File: config.mk
export PLATFORM = asap7
export DESIGN_NAME = gcn_stage_sequencer
export DESIGN_NICKNAME = d
export VERILOG_FILES = /design/src/rtl/gcn_pkg.sv /design/src/rtl/gcn_stage_watchdog.sv /design/src/rtl/gcn_stage_sequencer.sv
export SDC_FILE = /design/constraint.sdc
export NUM_CORES = 1
export LEC_CHECK = 0
export BUFFER_PORTS_ARGS = -buffer_cell BUFx4_ASAP7_75t_R
export CAP_MARGIN = 10
export CORE_ASPECT_RATIO = 1.75
export CORE_MARGIN = 1.5
export CORE_UTILIZATION = 31
export CORNER = TC
export DETAILED_ROUTE_END_ITERATION = 10
export GPL_ROUTABILITY_DRIVEN = 0
export PLACE_DENSITY_LB_ADDON = 0.12
export SLEW_MARGIN = 20
export SYNTH_ARGS = -nofsm -noshare
export SYNTH_HDL_FRONTEND = slang
export SYNTH_SLANG_ARGS = --single-unit
File: constraint.sdc
# times in ps, capacitances in fF
create_clock -name clk -period 640 [get_ports clk]
set_input_delay 32 -clock clk [delete_from_list [all_inputs] [get_ports clk]]
set_output_delay 32 -clock clk [all_outputs]
set_load 1 [all_outputs]
File: src/rtl/gcn_pkg.sv
// ============================================================================
// gcn_pkg : shared state encoding and stage codes for the GCN stage sequencer
// Revision: 1.0
// ============================================================================
`default_nettype none

package gcn_pkg;

   typedef enum logic [2:0] {
      IDLE   = 3'd0,
      TRANS  = 3'd1,
      COMB   = 3'd2,
      ARGMAX = 3'd3,
      DONE   = 3'd4,
      FLUSH  = 3'd5,
      ERROR  = 3'd6
   } seq_state_t;

   localparam logic [1:0] STAGE_NONE   = 2'd0;
   localparam logic [1:0] STAGE_TRANS  = 2'd1;
   localparam logic [1:0] STAGE_COMB   = 2'd2;
   localparam logic [1:0] STAGE_ARGMAX = 2'd3;

   function automatic logic stage_active(input seq_state_t s);
      return (s == TRANS) || (s == COMB) || (s == ARGMAX);
   endfunction

   function automatic logic [1:0] stage_code(input seq_state_t s);
      case (s)
         TRANS:   return STAGE_TRANS;
         COMB:    return STAGE_COMB;
         ARGMAX:  return STAGE_ARGMAX;
         default: return STAGE_NONE;
      endcase
   endfunction

endpackage

`default_nettype wire

File: src/rtl/gcn_stage_watchdog.sv
// ============================================================================
// gcn_stage_watchdog : per-stage cycle counter flagging expiry at TIMEOUT_CYCLES-1
// Revision: 1.0
// ============================================================================
`default_nettype none

module gcn_stage_watchdog #(
   parameter int TIMEOUT_CYCLES  = 1024,
   parameter int STAGE_CNT_WIDTH = $clog2(TIMEOUT_CYCLES)
) (
   input  logic clk,
   input  logic reset,
   input  logic clr_i,
   input  logic en_i,
   output logic expired_o
);

   localparam logic [STAGE_CNT_WIDTH-1:0] C_LAST = STAGE_CNT_WIDTH'(TIMEOUT_CYCLES - 1);

   logic [STAGE_CNT_WIDTH-1:0] cnt_q;

   assign expired_o = (cnt_q == C_LAST);

   // Holds at the last value so the counter never wraps back into range.
   always_ff @(posedge clk or negedge reset) begin
      if (!reset) begin
         cnt_q <= '0;
      end else if (clr_i) begin
         cnt_q <= '0;
      end else if (en_i && !expired_o) begin
         cnt_q <= cnt_q + STAGE_CNT_WIDTH'(1);
      end
   end

endmodule

`default_nettype wire

File: src/rtl/gcn_stage_sequencer.sv
// ============================================================================
// gcn_stage_sequencer : schedules Transformation -> Combination -> Argmax,
// arbitrates the shared memory read port, and supervises each stage.
// Revision: 1.0
// ============================================================================
`default_nettype none

module gcn_stage_sequencer
   import gcn_pkg::*;
#(
   parameter int ADDR_WIDTH      = 8,
   parameter int TIMEOUT_CYCLES  = 1024,
   parameter int CYCLE_WIDTH     = 16,
   parameter int STAGE_CNT_WIDTH = $clog2(TIMEOUT_CYCLES)
) (
   input  logic                   clk,
   input  logic                   reset,
   input  logic                   start,
   input  logic                   abort,
   input  logic                   done_trans,
   input  logic                   done_comb,
   input  logic                   done_argmax,
   output logic                   en_trans,
   output logic                   en_comb,
   output logic                   en_argmax,
   input  logic                   trans_rd_en,
   input  logic [ADDR_WIDTH-1:0]  trans_rd_addr,
   input  logic                   comb_rd_en,
   input  logic [ADDR_WIDTH-1:0]  comb_rd_addr,
   output logic                   mem_rd_en,
   output logic [ADDR_WIDTH-1:0]  mem_rd_addr,
   output logic                   busy,
   output logic                   done,
   output logic                   error,
   output logic [1:0]             error_stage,
   output logic [CYCLE_WIDTH-1:0] cycle_count
);

   seq_state_t             state_q, state_d;
   logic [1:0]             error_stage_q, error_stage_d;
   logic                   en_trans_q, en_comb_q, en_argmax_q;
   logic                   busy_q, done_q, error_q;
   logic [CYCLE_WIDTH-1:0] cycle_q;
   logic                   wd_expired;
   logic                   wd_clr;

   always_comb begin
      state_d = state_q;
      case (state_q)
         IDLE:    if (start) state_d = TRANS;
         TRANS:   if (abort) state_d = IDLE;
                  else if (done_trans) state_d = COMB;
                  else if (wd_expired) state_d = ERROR;
         COMB:    if (abort) state_d = IDLE;
                  else if (done_comb) state_d = ARGMAX;
                  else if (wd_expired) state_d = ERROR;
         ARGMAX:  if (abort) state_d = IDLE;
                  else if (done_argmax) state_d = DONE;
                  else if (wd_expired) state_d = ERROR;
         DONE:    if (abort) state_d = IDLE;
                  else if (start) state_d = FLUSH;
         FLUSH:   state_d = TRANS;
         ERROR:   if (start) state_d = TRANS;
         default: state_d = IDLE;
      endcase
   end

   // The timed-out stage is captured on entry to ERROR and held while there.
   always_comb begin
      error_stage_d = STAGE_NONE;
      if (state_d == ERROR) begin
         error_stage_d = (state_q == ERROR) ? error_stage_q : stage_code(state_q);
      end
   end

   assign wd_clr = (state_d != state_q) && stage_active(state_d);

   gcn_stage_watchdog #(
      .TIMEOUT_CYCLES  (TIMEOUT_CYCLES),
      .STAGE_CNT_WIDTH (STAGE_CNT_WIDTH)
   ) u_watchdog (
      .clk       (clk),
      .reset     (reset),
      .clr_i     (wd_clr),
      .en_i      (stage_active(state_q)),
      .expired_o (wd_expired)
   );

   always_ff @(posedge clk or negedge reset) begin
      if (!reset) begin
         state_q       <= IDLE;
         en_trans_q    <= 1'b0;
         en_comb_q     <= 1'b0;
         en_argmax_q   <= 1'b0;
         busy_q        <= 1'b0;
         done_q        <= 1'b0;
         error_q       <= 1'b0;
         error_stage_q <= STAGE_NONE;
      end else begin
         state_q       <= state_d;
         en_trans_q    <= (state_d == TRANS) || (state_d == COMB) ||
                          (state_d == ARGMAX) || (state_d == DONE);
         en_comb_q     <= (state_d == COMB) || (state_d == ARGMAX) || (state_d == DONE);
         en_argmax_q   <= (state_d == ARGMAX) || (state_d == DONE);
         busy_q        <= stage_active(state_d);
         done_q        <= (state_d == DONE);
         error_q       <= (state_d == ERROR);
         error_stage_q <= error_stage_d;
      end
   end

   always_ff @(posedge clk or negedge reset) begin
      if (!reset) begin
         cycle_q <= '0;
      end else if ((state_d == TRANS) && (state_q != TRANS)) begin
         cycle_q <= '0;
      end else if (stage_active(state_q) && (cycle_q != '1)) begin
         cycle_q <= cycle_q + CYCLE_WIDTH'(1);
      end
   end

   always_comb begin
      mem_rd_en   = 1'b0;
      mem_rd_addr = '0;
      case (state_q)
         TRANS: begin
            mem_rd_en   = trans_rd_en;
            mem_rd_addr = trans_rd_addr;
         end
         COMB: begin
            mem_rd_en   = comb_rd_en;
            mem_rd_addr = comb_rd_addr;
         end
         default: begin
            mem_rd_en   = 1'b0;
            mem_rd_addr = '0;
         end
      endcase
   end

   assign en_trans    = en_trans_q;
   assign en_comb     = en_comb_q;
   assign en_argmax   = en_argmax_q;
   assign busy        = busy_q;
   assign done        = done_q;
   assign error       = error_q;
   assign error_stage = error_stage_q;
   assign cycle_count = cycle_q;

endmodule

`default_nettype wire

==> results of run 1 <==
[cell families after synthesis]
group | count (synthesis)
simple gates | 91
compound gates | 69
buf+inv | 52
flops | 37
xor+xnor | 5
other cells | 1
[metrics by stage]
step	hold slack [ps]	worst slack, ps	instances
after floorplan	10.8	301	291
after global placement	53.3	196	435
after detailed placement	53.1	192	435
after CTS	3.95	189	444
after global routing	4.13	170	444
final	2.52	188	444
[path summary, 6_finish.rpt]
path	from	end	slack, ps	cells after the start
min in group clk	start	error_stage[0]	40	4
setup / recovery	state_q[0]	u_watchdog.cnt_q[8]	188	6
hold / removal	reset	cycle_count[3]	3	2
max in group asynchronous	reset	cycle_count[8]	606	2
hold reg to reg	cycle_count[7]	cycle_count[7]	60	1
setup reg to reg	state_q[0]	u_watchdog.cnt_q[8]	188	6
[metal layers]
metal,track usage,up-vias,wire [um]
M2,0.0956,1454,271
M1,-,1031,-
M5,0.0194,0,30
M7,0,-,0
M6,0,0,0
M3,0.123,125,435
M4,0.0243,24,68
[critical path, cell delays in order (launching register included)]
cell	delay, ps
DFFASRHQNx1	129
INVx1	66
OA21x2	63
OA211x2	55
OR3x1	32
OA211x2	58
AOI211x1	22
[state kept, by name (all words and copies together) (netlist names)]
signal            flops
busy                  1
cycle_count          16
done                  1
en_argmax             1
en_comb               1
en_trans              1
error                 1
error_stage           2
state_q               3
u_watchdog.cnt_q     10
[power by group through the flow]
stage / clock (mW) / combinational, mW / sequential, mW
final: 0.0507 / 0.0735 / 0.0668
after global routing: 0.0540 / 0.0777 / 0.0680
after CTS: 0.0519 / 0.0743 / 0.0670
after detailed placement: 0 / 0.0740 / 0.0683
after global placement: 0 / 0.0737 / 0.0682
after floorplan: 0 / 0.0594 / 0.0643
[final cells by class]
type / count / area (sq um) / area share
multi-input cells: 165 / 17.3 / 0.390
flip-flops and latches: 37 / 14.0 / 0.316
well taps: 102 / 2.97 / 0.0669
inverters: 37 / 1.63 / 0.0367
tie cells: 37 / 1.62 / 0.0364
clock buffers: 8 / 0.991 / 0.0223
repair buffers: 58 / 5.89 / 0.133
[what timing repair did]
action                                 in CTS  in global routing
endpoints found under the hold margin      37                  0
hold buffers                                1                  0
setup buffers                               0                  0
[layout by cell type (no fill, tap or decap)]
cell         synthesis  final
AO21x1              23     23
BUFx4                0     62
AO32x1              13     13
NOR2x1              14     14
XOR2x2               2      2
DFFASRHQNx1         37     37
AND5x1               1      1
AND2x2               8      8
OR5x1                3      3
OAI22x1              1      1
AO221x1              1      1
OR2x2                6      6
OA211x2              6      6
OR3x1               18     18
AOI21x1              4      4
NOR3x1               2      2
NAND3x1              1      1
AND4x1               4      4
INVx1               36     36
AND3x1              11     11
BUFx2               11      2
NAND2x1              9      9
AO31x2               1      1
TIEHIx1              1     37
XNOR2x1              1      1
NOR2x2               2      2
OR4x2                3      3
INVx2                1      1
OAI21x1              9      9
OR4x1                9      9
OA221x2              1      1
XNOR2x2              2      2
BUFx10               0      2
OA21x2               6      6
AOI211x1             4      4
==> results.sh, run 1 <==
export IMPL_slew_viol_final=0
export IMPL_period_minus_slack_ps=452
export IMPL_power_switching_mw=0.0711
export IMPL_p_comb_frac=0.385
export IMPL_finalSetupViolations=0
export IMPL_rsz0062_at_grt="no"
export IMPL_grt_use_total=0.0543
export IMPL_status="completed"
export IMPL_ctsRootBufferMaster="BUFx4"
export IMPL_synthTopCellsByCount="37 x DFFASRHQNx1, 36 x INVx1, 23 x AO21x1"
export IMPL_vias=2634
export IMPL_max_slew_margin=0.481
export IMPL_yosysSeqAreaShare=0.408
export IMPL_fin_skew_ps=4.40
export IMPL_critical_path_startpoint_type="register"
export IMPL_synth_seq_cells=37
export IMPL_insertion_delay_ps=56
export IMPL_synth_compound_area_frac=0.228
export IMPL_fmax_mhz=2210
export IMPL_synth_simple_area_share=0.253
export IMPL_cp_max_fo=22
export IMPL_fin_setup_tns_ps=0
export IMPL_ant_nets=0
export IMPL_syn_cell_area_sq_um=34.4
export IMPL_tightest_slew_ps=166
export IMPL_finalWirelength_um=806
export IMPL_drc=0
export IMPL_grt_pass1_vias=2592
export IMPL_dp_hpwl_um=637
export IMPL_yosysMostFrequentCell="DFFASRHQNx1"
export IMPL_final_core_util=0.407
export IMPL_htree_levels=2
export IMPL_synth_xor_xnor_area_share=0.0238
export IMPL_synth_comb_area_leader="simple AND/OR/NAND/NOR gates"
export IMPL_placed_area_sq_um=43.4
export IMPL_drt_pass1_iterations=3
export IMPL_clk_path_buf_depth=2
export IMPL_cp_required_ps=675
export IMPL_syn_to_final_growth_pct=29.4
export IMPL_yosys_cell_types_count=35
export IMPL_drive_gt1_frac=0.304
export IMPL_cts_tree="done"
export IMPL_die_w_um=11.0
export IMPL_num_rows=51
export IMPL_hold_viol=0
export IMPL_clock_sinks=37
export IMPL_synth_ff_type="DFFASRHQNx1"
export IMPL_finalPower_mw=0.191
export IMPL_final_nets=366
export IMPL_drtIter0Drc=52
export IMPL_synthArstFlopShare=1.00
export IMPL_path_class="register to register"
export IMPL_ys_warn_count=1
export IMPL_yosys_top_cells_area="DFFASRHQNx1 41%, AO21x1 5.9%, INVx1 4.6%"
export IMPL_fin_crit_sh=0.706
export IMPL_numCtsBuffers=5
export IMPL_critPathCaptureType="register"
export IMPL_route_detailed_wl_per_inst_um=1.82
export IMPL_synthAdderAreaFrac=0
export IMPL_grt_overflow=0
export IMPL_hold_path_class="input pin to async pin"
export IMPL_design_core_area_sq_um=109
export IMPL_cts_clk_slew_worst_paths_ps=23
export IMPL_fp_dieH_um=16.9
export IMPL_grt_pass1_wl_um=1300
export IMPL_antenna_cells=0
export IMPL_ios=58
export IMPL_switching_share=0.372
export IMPL_power_density_nw_per_um2=4290
export IMPL_yosys_area_top_type_share=0.408
export IMPL_start_util=0.314
export IMPL_n_fill_cell=584
export IMPL_post_cts_resized=0
export IMPL_worstPathArrival_ps=487
export IMPL_leakage_nw=33.9
export IMPL_intPower_mw=0.120
export IMPL_max_cap_violations=0
export IMPL_grt_max_degree=38
export IMPL_design_die_area_sq_um=185
export IMPL_io_buffers=57
export IMPL_synth_largest_area_cell="DFFASRHQNx1"
export IMPL_fin_area_sq_um=44.5
export IMPL_syn_inst=255
export IMPL_power_frac_seq=0.350
export IMPL_syn_area_per_cell_sq_um=0.135
export IMPL_avgViaCountPerCell=5.93
export IMPL_ir_worst_vdd_mv=1.04
export IMPL_clock_power_share=0.265
(Power assumes the default switching activity.)
==> run 2: changes to the inputs <==
clock period = 360 ps   (was 640 ps; I/O delays follow)
==> run 2 against run 1 <==
  * Register-to-register slack lost 160 ps
  * Worst setup slack lost 160 ps
  * Hold slack gained 21 ps
  * Clock skew shrank 1.2 ps
  * First-iteration DRC count is the same
  * Largest cell class unchanged
==> results.sh, run 2 (synthesis results as in run 1) <==
export IMPL_start_util=0.314
export IMPL_finalWirelength_um=849
export IMPL_drc=0
export IMPL_hold_depth=4
export IMPL_critPathCaptureType="register"
export IMPL_insertion_delay_ps=56
export IMPL_grt_pass1_vias=2652
export IMPL_ant_nets=0
export IMPL_route_detailed_wl_per_inst_um=1.86
export IMPL_fin_skew_ps=3.24
export IMPL_io_buffers=57
export IMPL_grt_pass1_wl_um=1360
export IMPL_tightest_slew_ps=166
export IMPL_syn_to_final_growth_pct=32.4
export IMPL_clk_path_buf_depth=2
export IMPL_clock_sinks=37
export IMPL_cts_tree="done"
export IMPL_grt_max_degree=38
export IMPL_status="completed"
export IMPL_dp_hpwl_um=668
export IMPL_fin_crit_sh=0.926
export IMPL_cts_clk_slew_worst_paths_ps=21
export IMPL_leakage_nw=35.9
export IMPL_max_cap_violations=0
export IMPL_layoutNonFillerInstCount=457
export IMPL_fp_dieH_um=16.9
export IMPL_final_common_cell="BUFx4"
export IMPL_drt_pass1_iterations=4
export IMPL_vias=2722
export IMPL_cp_required_ps=397
export IMPL_worstPathArrival_ps=371
export IMPL_max_slew_margin=0.482
export IMPL_power_density_nw_per_um2=7450
export IMPL_largest_reg_flops=16
export IMPL_hold_viol=0
export IMPL_drive_gt1_frac=0.330
export IMPL_avgViaCountPerCell=5.96
export IMPL_design_die_area_sq_um=185
export IMPL_ios=58
export IMPL_finalPower_mw=0.339
export IMPL_ir_worst_vdd_mv=1.51
export IMPL_post_cts_resized=0
export IMPL_finalSetupViolations=0
export IMPL_r2r_cells=6
export IMPL_htree_levels=2
export IMPL_ctsRootBufferMaster="BUFx4"
export IMPL_final_core_util=0.416
export IMPL_grt_use_total=0.0572
export IMPL_antenna_cells=0
export IMPL_fin_setup_tns_ps=0
export IMPL_mostFrequentLayoutCells="62 x BUFx4, 37 x DFFASRHQNx1, 37 x TIEHIx1"
export IMPL_path_class="register to register"
export IMPL_period_minus_slack_ps=334
export IMPL_hold_path_class="input pin to register"
export IMPL_die_w_um=11.0
export IMPL_slew_viol_final=0
export IMPL_num_rows=51
export IMPL_critical_path_startpoint_type="register"
export IMPL_numCtsBuffers=5
export IMPL_rsz0062_at_grt="no"
export IMPL_grt_overflow=0
export IMPL_final_nets=380
export IMPL_drtIter0Drc=52
export IMPL_placedCellCount=448
export IMPL_fmax_mhz=3000
export IMPL_design_core_area_sq_um=109
export IMPL_cp_max_fo=10
-- run 2: changes by cell type in the layout (fill, tap and decap cells not counted), sizes merged --
cell and change:
BUF +13
-- run 2: where the power goes --
part           leakage, nW  switching [mW]  internal, mW  total [mW]
Sequential            5.40          0.0116        0.0975       0.109
Clock                0.904          0.0386        0.0371      0.0758
Combinational         29.6          0.0800        0.0739       0.154
-- run 2: cell type report --
cell class,instances,area [sq um]
well taps,102,2.97
tie cells,37,1.62
clock buffers,7,0.758
flip-flops and latches,37,14.0
repair buffers,72,7.16
multi-input cells,165,17.3
fillers,596,63.8
inverters,37,1.63
-- run 2: critical path, cell delays in order, from the launching register on --
cell and delay, ps:
DFFASRHQNx1 71, OR4x2 54, OR3x1 38, OA221x2 42, OR3x1 30, OA211x2 58, AOI211x1 21
-- run 2: timing repair --
| action | in CTS | in global routing |
|---|---|---|
| setup buffers | 0 | 0 |
| endpoints found under the hold margin | 37 | 0 |
| hold buffers | 2 | 0 |
| endpoints found under the setup margin | 0 | 0 |
-- run 2: layer usage --
metal / GRT usage / wire length, um / share of wire
M2: 0.101 / 279 / 0.33
M3: 0.130 / 470 / 0.55
M4: 0.0256 / 73 / 0.086
M5: 0.0190 / 26 / 0.031
M6: 0 / 0 / 0
M7: 0 / 0 / 0
-- run 2: metrics by stage --
| stage | instance area (sq um) | worst slack (ps) | hold WS [ps] |
|---|---|---|---|
| finish | 45.5 | 26.5 | 23.3 |
| global route | 45.5 | 15.7 | 23.6 |
| CTS | 45.5 | 26.4 | 22.5 |
| detailed placement | 44.6 | 24.0 | 39.4 |
| global placement | 44.6 | 27.4 | 39.9 |
| floorplan | 35.9 | 20.5 | -3.16 |
-- run 2: worst paths after layout --
path / startpoint / to / slack [ps]
setup / recovery: u_watchdog.cnt_q[6] / u_watchdog.cnt_q[2] / 26
min in group asynchronous: reset / cycle_count[6] / 26
max in group asynchronous: reset / state_q[2] / 296
hold / removal: start / error_stage[0] / 23
setup reg to reg: u_watchdog.cnt_q[6] / u_watchdog.cnt_q[2] / 26
hold reg to reg: cycle_count[7] / cycle_count[7] / 61
==> run 3: changes to the inputs <==
ABC_AREA = 1   (was not set)
MAX_ROUTING_LAYER = M5   (was not set)
==> run 3 against run 2 <==
  * Area after synthesis increased by 13%
  * Total power increased by 63%
  * Clock-buffer cell count decreased by 1
  * Cell area increased by 11%
  * Utilization decreased by 0.44 points
  * Synthesized cell count increased by 5.5%
  * Worst setup slack got worse by 3.5 ps
  * Critical endpoint is now cycle_count[12]
  * Maximum frequency decreased by 1.1%
  * Sequential power increased by 20%
==> results.sh, run 3 <==
export IMPL_multi_input_area_sq_um=20.3
export IMPL_die_w_um=11.5
export IMPL_ant_nets=0
export IMPL_path_class="register to register"
export IMPL_cts_clk_slew_worst_paths_ps=25
export IMPL_finalWirelength_um=777
export IMPL_placedCellCount=477
export IMPL_ir_worst_vdd_mv=2.69
export IMPL_crit_chain="NOR2x2 > NAND2x2 > NOR2x2 > NAND3x2 > NOR3x1 > NAND3x1 > NOR3x1 > AOI21x1 > BUFx3 > NAND2x1 > OAI21x1"
export IMPL_yosysMostFrequentCell="INVx1"
export IMPL_avgViaCountPerCell=5.25
export IMPL_grt_pass1_vias=2687
export IMPL_drt_m2_wl_um=252
export IMPL_period_minus_slack_ps=337
export IMPL_slew_viol_final=0
export IMPL_cts_tree="done"
export IMPL_synthArstFlopShare=1.00
export IMPL_syn_cell_area_sq_um=38.8
export IMPL_critPathMaxStageDelay_ps=84
export IMPL_finalSetupViolations=0
export IMPL_hold_path_class="input pin to register"
export IMPL_max_slew_margin=0.469
export IMPL_largest_reg_flops=16
export IMPL_drtIter0Drc=41
export IMPL_hold_viol=0
export IMPL_rsz0062_at_grt="no"
export IMPL_drive_gt1_frac=0.382
export IMPL_route_detailed_wl_per_inst_um=1.59
export IMPL_synth_largest_area_cell="DFFASRHQNx1"
export IMPL_ctsRootBufferMaster="BUFx4"
export IMPL_htree_levels=2
export IMPL_ys_warn_count=1
export IMPL_start_util=0.316
export IMPL_vias=2561
export IMPL_synth_seq_cells=37
export IMPL_clk_path_buf_depth=2
export IMPL_critical_path_startpoint_type="register"
export IMPL_leakage_nw=39.9
export IMPL_numCtsBuffers=5
export IMPL_grt_pass1_wl_um=1270
export IMPL_yosys_area_top_type_share=0.362
export IMPL_critPathSlowestCell="DFFASRHQNx1"
export IMPL_fp_dieH_um=17.8
export IMPL_n_fill_cell=658
export IMPL_ff_latch_area_sq_um=14.0
export IMPL_design_die_area_sq_um=204
export IMPL_cp_required_ps=398
export IMPL_mostFrequentLayoutCells="62 x BUFx4, 40 x INVx1, 37 x DFFASRHQNx1, 37 x TIEHIx1, 23 x OAI21x1"
export IMPL_drc=0
export IMPL_fin_crit_sh=0.936
export IMPL_design_core_area_sq_um=123
export IMPL_wl_m3_um=439
export IMPL_grt_overflow=0
export IMPL_final_common_cell="BUFx4"
export IMPL_cp_max_fo=7
export IMPL_layoutNonFillerInstCount=488
export IMPL_fin_setup_tns_ps=0
export IMPL_post_cts_resized=0
export IMPL_syn_area_per_cell_sq_um=0.144
export IMPL_yosysSeqAreaShare=0.362
export IMPL_antenna_cells=0
export IMPL_dp_hpwl_um=651
export IMPL_dr_wl_m4_um=62
export IMPL_insertion_delay_ps=57
export IMPL_io_buffers=57
export IMPL_grt_max_degree=38
export IMPL_status="completed"
export IMPL_fin_skew_ps=4.10
export IMPL_syn_to_final_growth_pct=30.4
export IMPL_syn_inst=269
export IMPL_power_density_nw_per_um2=10900
export IMPL_synth_ff_type="DFFASRHQNx1"
export IMPL_fmax_mhz=2970
export IMPL_drt_pass1_iterations=2
export IMPL_ios=58
export IMPL_num_rows=54
export IMPL_clock_sinks=37
export IMPL_synthTopCellsByCount="40 x INVx1, 37 x DFFASRHQNx1, 23 x OAI21x1"
export IMPL_worstPathArrival_ps=375
export IMPL_max_cap_violations=0
export IMPL_critPathCaptureType="register"
export IMPL_yosys_top_cells_area="DFFASRHQNx1 36%, OAI21x1 6.9%, AOI21x1 6.3%"
export IMPL_worst_hold_slack_ps=9.19
export IMPL_final_core_util=0.412
export IMPL_yosys_cell_types_count=34
export IMPL_grt_use_total=0.0631
export IMPL_final_nets=404
export IMPL_tightest_slew_ps=170
==> run 3: cell types whose count changed in the layout (fill, tap and decap cells not counted), sizes merged, moves of 6 or more <==
cell   before  now
OA211       6    0
AO21       23    8
XOR2        2   15
BUF        79   85
INV        37   53
NAND3       1    7
NAND2       9   33
AOI21       4   21
OAI21       9   23
OR3        18    2
AND3       11    5
OR4        12    0
NOR3        2    9
NOR2       16   22
==> run 3: per-layer routing <==
| metal | vias to the layer above | GRT usage | share of wire |
|---|---|---|---|
| M7 | - | - | 0 |
| M6 | 0 | - | 0 |
| M5 | 0 | 0.0167 | 0.031 |
| M4 | 23 | 0.0225 | 0.080 |
| M3 | 91 | 0.113 | 0.56 |
| M2 | 1412 | 0.0820 | 0.32 |
| M1 | 1035 | - | - |
==> run 3: final cells by class <==
type | count | area share
Inverter | 51 | 0.0513
Clock inverter | 2 | 0.00317
Sequential cell | 37 | 0.277
Timing Repair Buffer | 79 | 0.158
Tap cell | 108 | 0.0623
Tie cell | 37 | 0.0320
Multi-Input combinational cell | 168 | 0.402
Clock buffer | 6 | 0.0135
==> run 3: what timing repair did <==
action | CTS | global route
setup buffers | 0 | 1
hold endpoints to repair | 37 | 0
hold buffers | 2 | 0
setup endpoints to repair | 0 | 2
==> run 3: worst paths after layout <==
| check | from | endpoint | slack [ps] | depth (start not counted) |
|---|---|---|---|---|
| min in group asynchronous | reset | cycle_count[11] | 25 | 3 |
| max in group asynchronous | reset | cycle_count[3] | 295 | 3 |
| hold / removal | abort | state_q[0] | 9 | 4 |
| hold reg to reg | cycle_count[10] | cycle_count[10] | 59 | 1 |
| setup / recovery | cycle_count[1] | cycle_count[12] | 23 | 11 |
| setup reg to reg | cycle_count[1] | cycle_count[12] | 23 | 11 |
==> run 3: report_power, final <==
part | total, mW | internal, mW | switching [mW]
Combinational | 0.339 | 0.152 | 0.188
Clock | 0.0804 | 0.0369 | 0.0435
Sequential | 0.131 | 0.107 | 0.0237
==> run 3: worst max-delay path, delay by kind of cell, from the launching register on <==
kind            cells  cell delay (ps)
flops               1               84
simple gates        8              167
buf+inv             1               36
compound gates      2               28
==> run 3: kinds of logic after synthesis <==
group,count (synthesis),share of synthesized area
AND/OR/NAND/NOR,85,0.257
AO/OA/AOI/OAI,65,0.192
other,1,0.00113
flip-flops,37,0.362
buffers and inverters,63,0.113
XOR/XNOR,18,0.0744
==> run 3: metrics by stage <==
stage / worst slack (ps) / power, mW / instance area [sq um]
floorplan: 16.7 / 0.394 / 40.4
global placement: 14.7 / 0.474 / 49.4
detailed placement: 10.6 / 0.475 / 49.4
CTS: 13.6 / 0.557 / 50.4
global route: 6.78 / 0.579 / 50.6
finish: 22.9 / 0.551 / 50.6
